--- src/rtl/prio_encoder.sv ---
// Registered MSB-first priority encoder: index of the highest set request bit plus a valid flag.
// Optional PRIO_ENCO_ONEHOT_EN adds a registered one-hot grant vector (gnt).
module prio_encoder #(
  parameter int unsigned WIDTH = 8,
  parameter int unsigned OUT_W = $clog2(WIDTH)
) (
  input  logic             clk,
  input  logic             rst_n,
  input  logic [WIDTH-1:0] A,
  output logic [OUT_W-1:0] Y,
`ifdef PRIO_ENCO_ONEHOT_EN
  output logic             valid,
  output logic [WIDTH-1:0] gnt
`else
  output logic             valid
`endif
);

  logic [OUT_W-1:0] w_idx;
  logic             w_any;
  logic [OUT_W-1:0] r_y;
  logic             r_valid;

  // LSB-to-MSB scan; the last hit is the highest set bit. No hit leaves index 0.
  always_comb begin
    w_idx = '0;
    for (int i = 0; i < WIDTH; i++) begin
      if (A[i]) w_idx = OUT_W'(i);
    end
  end

  assign w_any = |A;

  always_ff @(posedge clk or negedge rst_n) begin
    if (!rst_n) begin
      r_y     <= '0;
      r_valid <= 1'b0;
    end else begin
      r_y     <= w_idx;
      r_valid <= w_any;
    end
  end

  assign Y     = r_y;
  assign valid = r_valid;

`ifdef PRIO_ENCO_ONEHOT_EN
  logic [WIDTH-1:0] w_gnt;
  logic [WIDTH-1:0] r_gnt;

  always_comb begin
    w_gnt = '0;
    if (w_any) w_gnt[w_idx] = 1'b1;
  end

  always_ff @(posedge clk or negedge rst_n) begin
    if (!rst_n) begin
      r_gnt <= '0;
    end else begin
      r_gnt <= w_gnt;
    end
  end

  assign gnt = r_gnt;
`endif

  a_req_known : assert property (@(posedge clk) disable iff (!rst_n) !$isunknown(A))
    else $error("prio_encoder: A contains X/Z while out of reset");

endmodule

--- config.mk ---
export PLATFORM = ihp-sg13g2
export DESIGN_NAME = prio_encoder
export DESIGN_NICKNAME = d
export VERILOG_FILES = /design/src/rtl/prio_encoder.sv
export SDC_FILE = /design/constraint.sdc
export NUM_CORES = 1
export LEC_CHECK = 0
export BUFFER_PORTS_ARGS = -buffer_cell sg13g2_buf_2
export CAP_MARGIN = 25
export CORE_AREA = 18 18 81 84
export CTS_CLUSTER_SIZE = 4
export DETAILED_ROUTE_END_ITERATION = 6
export DIE_AREA = 0 0 99 102
export PLACE_DENSITY_LB_ADDON = 0.3
export SYNTH_ARGS = -nofsm -noshare
export SYNTH_HDL_FRONTEND = slang
export SYNTH_SLANG_ARGS = --single-unit
--- constraint.sdc ---
create_clock -name clk -period 0.9 [get_ports clk]
set_clock_uncertainty 0.2 [all_clocks]
set_input_delay 0.18 -clock clk [delete_from_list [all_inputs] [get_ports clk]]
set_output_delay 0.18 -clock clk [all_outputs]
set_load 0.005 [all_outputs]
==> results of run 1 <==
## worst min-delay path: stages
cell,delay (ns)
buf_2,0.05
nor4_1,0.03
nand2b_1,0.03
## layout make-up
type / instances / share of cell area
inverters: 2 / 0.0278
clock buffers: 3 / 0.0595
flip-flops and latches: 4 / 0.429
repair buffers: 13 / 0.258
multi-input cells: 10 / 0.226
## sequential cells by signal, indices dropped and copies added, names as in the netlist
name / count
Y: 3
valid: 1
## layer usage
metal,track usage,vias up
Metal2,0.0193,65
Metal1,-,90
Metal3,0.0282,0
Metal5,0,-
Metal4,0,0
## power by group
part	internal, µW	switching, µW	total (µW)
sequential	229	0.993	230
clock	64.9	42.0	107
combinational	19.2	14.9	34.1
## worst paths after layout
| check | startpoint | to | slack, ns |
|---|---|---|---|
| setup / recovery | Y[1] | Y[1] | 0.14 |
| hold / removal | A[0] | valid | 0.03 |
| max in group asynchronous | rst_n | valid | 0.44 |
| min in group asynchronous | rst_n | Y[1] | 0.04 |
## cell usage after synthesis, drive strengths merged
library cell / instances
or2: 1
nor4: 1
inv: 2
dfrbpq: 4
nand3b: 2
o21ai: 2
a21oi: 2
nand2b: 1
nor2: 1
## stage by stage
| step | hold slack [ns] | cell area, µm² | worst slack, ns |
|---|---|---|---|
| after CTS | 0.0310 | 457 | 0.133 |
| final | 0.0271 | 457 | 0.143 |
| after detailed placement | 0.171 | 430 | 0.0219 |
| after floorplan | 0.0770 | 312 | 0.182 |
| after global routing | 0.0334 | 457 | 0.112 |
| after global placement | 0.170 | 430 | 0.0421 |
## kinds of logic (layout without fill, tap and decap cells)
logic type             after synthesis  count (layout)  synth area share
AND/OR/NAND/NOR                      6               6             0.215
AO/OA/AOI/OAI                        4               4             0.116
flip-flops                           4               4             0.628
buffers and inverters                2              18            0.0407
==> impl_results.md, run 1 <==
- Status: complete, no violations
- CP Cell Sequence: buf_2
- Remaining Overflow, GRT: 0
- Via count: 155
- CP Launch Type: flip-flop
- Metal3 WL post-DR: 543 µm
- GP Congestion: 0.495
- # resized after CTS: 0
- Die Width: 99 µm
- Mean post-synth cell area: 19.5 µm²
- Fmax: 1.32 GHz
- Proportion of netlist area held by the largest area contributor: 0.628
- HP Class: in -> reg
- Pleak: 0.221 µW
- DRT Metal2 WL: 248 µm
- CTS root buf: buf_2
- Vias per std cell: 4.84
- Non-Filler Instances: 32
- # Taps: 0
- Fin crit share: 0.841
- Headroom to the max-slew limit: 0.944
- Hold Buf Count CTS: 0
- Antenna-violating nets left: 0
- Diode count: 0
- Mapped Area: 312 µm²
- Final Hold Viols: 0
- Gate count of the mapped netlist: 16
- # IOs: 14
- Top post-synthesis cells by area: dfrbpq_1 63%, nand3b_1 8.1%, a21oi_1 5.8%
- First-pass DRT Iterations: 2
- Pins over their fanout limit: 0
- Clock slew at reported path FFs: 0.03 ns
- Port Buf Inserts: 13
- Depth of the worst hold-timing path: 3
- Gr usage total: 0.0122
- Setup_tns: 0 ns
- Die area: 0.0101 mm²
- H-tree levels: 1
- Metal4 wire length: 0 µm
- Crit-path leading delay family: flip-flops
- Stages on the worst setup path: 1
- CTS tree: built
- Finished Core Util: 0.114
- Commonest cells after routing, fill and taps aside: 16 x buf_2, 4 x dfrbpq_1, 2 x nand3b_1, 2 x o21ai_1, 2 x a21oi_1
- Synth unique cells: 10
- Pin count of the biggest net entering global routing: 5
- Critical path endpoint category: primary output
- Crit Path Max Fanout: 1
- Finish-stage setup viols: 0
- Global-route wire length before repair: 1120 µm
- Buf+Inv Stages, Crit Path: 1
- Final min period: 0.757 ns
- Violation count after the first detailed-routing iteration: 1
- Dpl cells: 29
- Sink Count: 4
- Commonest non-fill, non-tap cell in the layout: buf_2
- Vias in the first global route: 189
- Die Ht: 102 µm
- Area grow syn2layout: 46.5%
- Power Total: 372 µW
- Row count: 17
- Footprint of the multi-input gates: 103 µm²
- YS warnings: 1
- Pins Over Slew Limit: 0
- Crit path max-delay cell type: dfrbpq_1
- RSZ-0062 raised after global routing: false
- Actual slew at the worst max-slew pin: 0.142 ns
- Critical path type: reg -> out
- Pwr per Cell Area: 813 mW/mm²
- Mean routed wirelength per cell: 24.7 µm
- Initial Util: 0.0778
- Mapped Nets: 26
- Number of synthesized register bits: 4
- TritonCTS Buffers: 3
- CTS max path bufs: 2
- Worst Path Required: 0.52 ns
- Layout Nets: 44
- Register Area: 196 µm²
- Max cap viols: 0
- Area leader, netlist: dfrbpq_1
- Filler instances: 314
- Post-CTS Setup Repair Bufs: 0
- Sequential-to-total area share from yosys stat: 0.628
- WP data arrival: 0.38 ns
- Max layer used: Metal3
- Post-route DRC violation count: 0
- Wirelength, routed: 791 µm
- Core area: 0.00401 mm²
- Max rail drop VDD: 1430 µV
- Layout cell share with drive strength beyond 1: 0.594
- Initial antenna violation count: 0
- CP peak stage delay: 0.17 ns
No activity file was read; power rests on OpenSTA's default activity.
==> inputs of run 2 (changes only) <==
- clock period: 0.9 -> 0.8 ns (I/O delays scaled with it)
==> run 2 against run 1 <==
Against the previous run:
- count of clock-buffer cells in the layout stayed put
- die area did not move
- sequential share of layout area down 1.9 points
- final cell count grew 9.4%
- sequential power is 13% higher
- non-clock buffer count increased by 3
- routed wire length up 2.3%
- first-iteration DRC count grew to 3.0 times the previous value
==> impl_results.md, run 2 (same netlist as run 1, synthesis figures left out) <==
- RSZ-0062 raised after global routing: false
- Crit Path Max Fanout: 1
- CP peak stage delay: 0.17 ns
- Fin crit share: 0.924
- Critical path type: reg -> out
- # Taps: 0
- Initial antenna violation count: 0
- Buf+Inv Stages, Crit Path: 1
- Initial Util: 0.0778
- Metal3 WL post-DR: 601 µm
- Vias in the first global route: 207
- CTS root buf: buf_2
- Sink Count: 4
- CTS max path bufs: 2
- Clock slew at reported path FFs: 0.03 ns
- Clock Power Share: 0.290
- Gr usage total: 0.0128
- Crit path max-delay cell type: dfrbpq_1
- GP Congestion: 0.494
- Crit-path leading delay family: flip-flops
- Post-CTS Setup Repair Bufs: 0
- Setup_tns: 0 ns
- Critical path endpoint category: primary output
- Actual slew at the worst max-slew pin: 0.156 ns
- Layout cell share with drive strength beyond 1: 0.543
- Max reg flops: 3
- Finish-stage setup viols: 0
- Max cap viols: 0
- Layout Nets: 47
- Row count: 17
- Hold Buf Count CTS: 0
- Core area: 0.00401 mm²
- Worst Path Required: 0.44 ns
- Final Hold Viols: 0
- Die Width: 99 µm
- Violation count after the first detailed-routing iteration: 3
- Sw Ratio: 0.160
- Share of power burned in combinational logic: 0.097
- Pins Over Slew Limit: 0
- Commonest cells after routing, fill and taps aside: 16 x buf_2, 4 x dfrbpq_1, 3 x buf_1
- Mean routed wirelength per cell: 23.1 µm
- Switching power: 67.7 µW
- # resized after CTS: 0
- Post-route DRC violation count: 0
- Commonest non-fill, non-tap cell in the layout: buf_2
- Pin count of the biggest net entering global routing: 5
- Vias per std cell: 5.14
- Sequential share of power: 0.613
- Via count: 180
- Max rail drop VDD: 1400 µV
- Port Buf Inserts: 13
- Die area: 0.0101 mm²
- WP data arrival: 0.38 ns
- Final min period: 0.739 ns
- Diode count: 0
- Antenna-violating nets left: 0
- Fmax: 1.35 GHz
- Hold slack: 0.00339 ns
- Status: complete, no violations
- Pleak: 0.222 µW
- Pwr per Cell Area: 882 mW/mm²
- Area grow syn2layout: 53.5%
- Headroom to the max-slew limit: 0.938
- TritonCTS Buffers: 3
- Pins over their fanout limit: 0
- Wirelength, routed: 809 µm
- DRT Metal2 WL: 207 µm
- Global-route wire length before repair: 1220 µm
- Die Ht: 102 µm
- CP Cell Sequence: buf_2
- CP Launch Type: flip-flop
- First-pass DRT Iterations: 2
- # IOs: 14
- CTS tree: built
- Remaining Overflow, GRT: 0
- H-tree levels: 1
- Metal4 wire length: 0 µm
- HP Class: in -> reg
- Pint: 355 µW
run 2: cell types whose count changed in the layout (fill, tap and decap cells not counted), sizes merged:
cell  previous run  this run
buf             16        19
run 2: area by class of cell:
cell class / instances / area, µm²
clock buffers: 3 / 27.2
fillers: 306 / 3530
flip-flops and latches: 4 / 196
repair buffers: 16 / 140
inverters: 2 / 12.7
multi-input cells: 10 / 103
run 2: worst paths after layout:
kind                        from  slack (ns)  cells after the start  endpoint
hold / removal              A[0]       0.003                      3     valid
setup / recovery            Y[1]        0.06                      1      Y[1]
min in group asynchronous  rst_n        0.02                      1      Y[0]
max in group asynchronous  rst_n        0.36                      1     valid
run 2: per-layer routing:
layer,GRT usage,up-vias,share of wire
Metal1,-,96,-
Metal2,0.0169,84,0.26
Metal3,0.0323,0,0.74
Metal4,0,0,0
Metal5,0,-,0
run 2: through the flow:
stage | power [µW] | worst slack (ns) | util | instance area [µm²] | cells
3_3_place_gp | 303 | -0.0507 | 0.113 | 452 | 32
2_1_floorplan | 272 | 0.102 | - | 312 | 16
4_1_cts | 427 | 0.0519 | 0.119 | 479 | 35
5_1_grt | 445 | 0.0282 | 0.119 | 479 | 35
3_5_place_dp | 303 | -0.0479 | 0.113 | 452 | 32
6_report | 422 | 0.0612 | 0.119 | 479 | 35
run 2: power groups by stage:
stage,clock network [µW],logic (µW),registers (µW)
floorplan,0,10.6,261
global placement,0,41.8,261
detailed placement,0,42.0,261
CTS,126,42.2,259
global route,139,46.8,259
finish,122,41.0,259
==> inputs of run 3 (changes only) <==
- CELL_PAD_IN_SITES_DETAIL_PLACEMENT: default -> 2
- CELL_PAD_IN_SITES_GLOBAL_PLACEMENT: default -> 2
- CTS_CLUSTER_SIZE: 4 -> default
==> run 3 against run 2 <==
Against the previous run:
- design area grew 4.5%
- first-iteration DRC count increased to 5.0 times the previous value
- count of clock-buffer cells in the layout unchanged
- sequential power about the same
- combinational power is 9.5% higher
==> impl_results.md, run 3 (same netlist as run 1, synthesis figures left out) <==
- Status: complete, no violations
- DP Worst Slack: -0.0474 ns
- Filler instances: 318
- Die Ht: 102 µm
- Sw Ratio: 0.171
- Row count: 17
- Mean routed wirelength per cell: 24.5 µm
- CTS root buf: buf_2
- Register Area: 196 µm²
- Port Buf Inserts: 13
- Layout cell share with drive strength beyond 1: 0.500
- Finish-stage setup viols: 0
- GP Congestion: 0.520
- # resized after CTS: 0
- Power Total: 430 µW
- Remaining Overflow, GRT: 0
- Fin area: 501 µm²
- Diode count: 0
- Pins over their fanout limit: 0
- Share of power burned in combinational logic: 0.104
- Vias per std cell: 5.11
- Initial Util: 0.0778
- Crit-path leading delay family: flip-flops
- Max rail drop VDD: 519 µV
- Pin count of the biggest net entering global routing: 5
- Antenna-violating nets left: 0
- DRT Metal2 WL: 341 µm
- Actual slew at the worst max-slew pin: 0.148 ns
- Vias in the first global route: 232
- CP peak stage delay: 0.17 ns
- Crit path max-delay cell type: dfrbpq_1
- Pins Over Slew Limit: 0
- CTS max path bufs: 2
- # IOs: 14
- First-pass DRT Iterations: 2
- Final min period: 0.743 ns
- Via count: 194
- Headroom to the max-slew limit: 0.941
- Final Hold Viols: 0
- Pwr per Cell Area: 859 mW/mm²
- RSZ-0062 raised after global routing: false
- Critical Path Start: Y[0]
- Stages on the worst setup path: 1
- Metal4 wire length: 0 µm
- Sequential share of power: 0.602
- Post-CTS Setup Repair Bufs: 0
- Commonest non-fill, non-tap cell in the layout: buf_2
- Pleak: 0.218 µW
- Buf+Inv Stages, Crit Path: 1
- Max reg flops: 3
- Fin crit share: 0.929
- H-tree levels: 1
- Gr usage total: 0.0149
- # Taps: 0
- HP Class: in -> async
- Commonest cells after routing, fill and taps aside: 16 x buf_2, 6 x buf_1, 4 x dfrbpq_1
- Post-DP Area: 474 µm²
- TritonCTS Buffers: 3
- CTS tree: built
- CP Launch Type: flip-flop
- Violation count after the first detailed-routing iteration: 15
- Pint: 357 µW
- Critical path type: reg -> out
- Clock slew at reported path FFs: 0.03 ns
- Footprint of the multi-input gates: 103 µm²
- Clock Power Share: 0.294
- Initial antenna violation count: 0
- Fmax: 1.35 GHz
- Critical path endpoint category: primary output
- Metal3 WL post-DR: 590 µm
- Crit Path Max Fanout: 1
- Layout Nets: 50
- Max cap viols: 0
- Hold Buf Count CTS: 0
- Core area: 0.00401 mm²
- Dpl cells: 35
- Worst Path Required: 0.44 ns
- Die Width: 99 µm
- WP data arrival: 0.38 ns
- Die area: 0.0101 mm²
- Switching power: 73.4 µW
- Sink Count: 4
- Area grow syn2layout: 60.5%
- Global-route wire length before repair: 1420 µm
- PnR worst setup slack: 0.0568 ns
- Wirelength, routed: 932 µm
- Post-route DRC violation count: 0
- Non-Filler Instances: 38
- Hold slack: 0.00746 ns
- CP Cell Sequence: buf_2
[run 3: power by group through the flow]
stage / clock network [µW] / logic (µW) / registers [µW]
3_3_place_gp: 0 / 45.8 / 261
5_1_grt: 144 / 50.5 / 259
2_1_floorplan: 0 / 10.6 / 261
6_report: 126 / 44.9 / 259
3_5_place_dp: 0 / 46.1 / 261
4_1_cts: 128 / 46.3 / 259
[run 3: final cells by class]
class	count	share of cell area
Sequential cell	4	0.391
Clock buffer	3	0.0543
Timing Repair Buffer	19	0.322
Inverter	2	0.0254
Multi-Input combinational cell	10	0.207
[run 3: layer usage]
metal   track usage  part of all wire
Metal4            0                 0
Metal2       0.0296              0.37
Metal5            0                 0
Metal3       0.0297              0.63
[run 3: worst paths after layout]
kind / endpoint / slack (ns)
max: Y[0] / 0.06
min: Y[1] / 0.007
max in group asynchronous: Y[2] / 0.36
min in group clk: valid / 0.01
[run 3: stage by stage]
| stage | utilization | TNS, ns |
|---|---|---|
| after CTS | 0.125 | 0 |
| after detailed placement | 0.118 | -0.116 |
| after floorplan | - | 0 |
| final | 0.125 | 0 |
| after global placement | 0.118 | -0.0961 |
| after global routing | 0.125 | 0 |
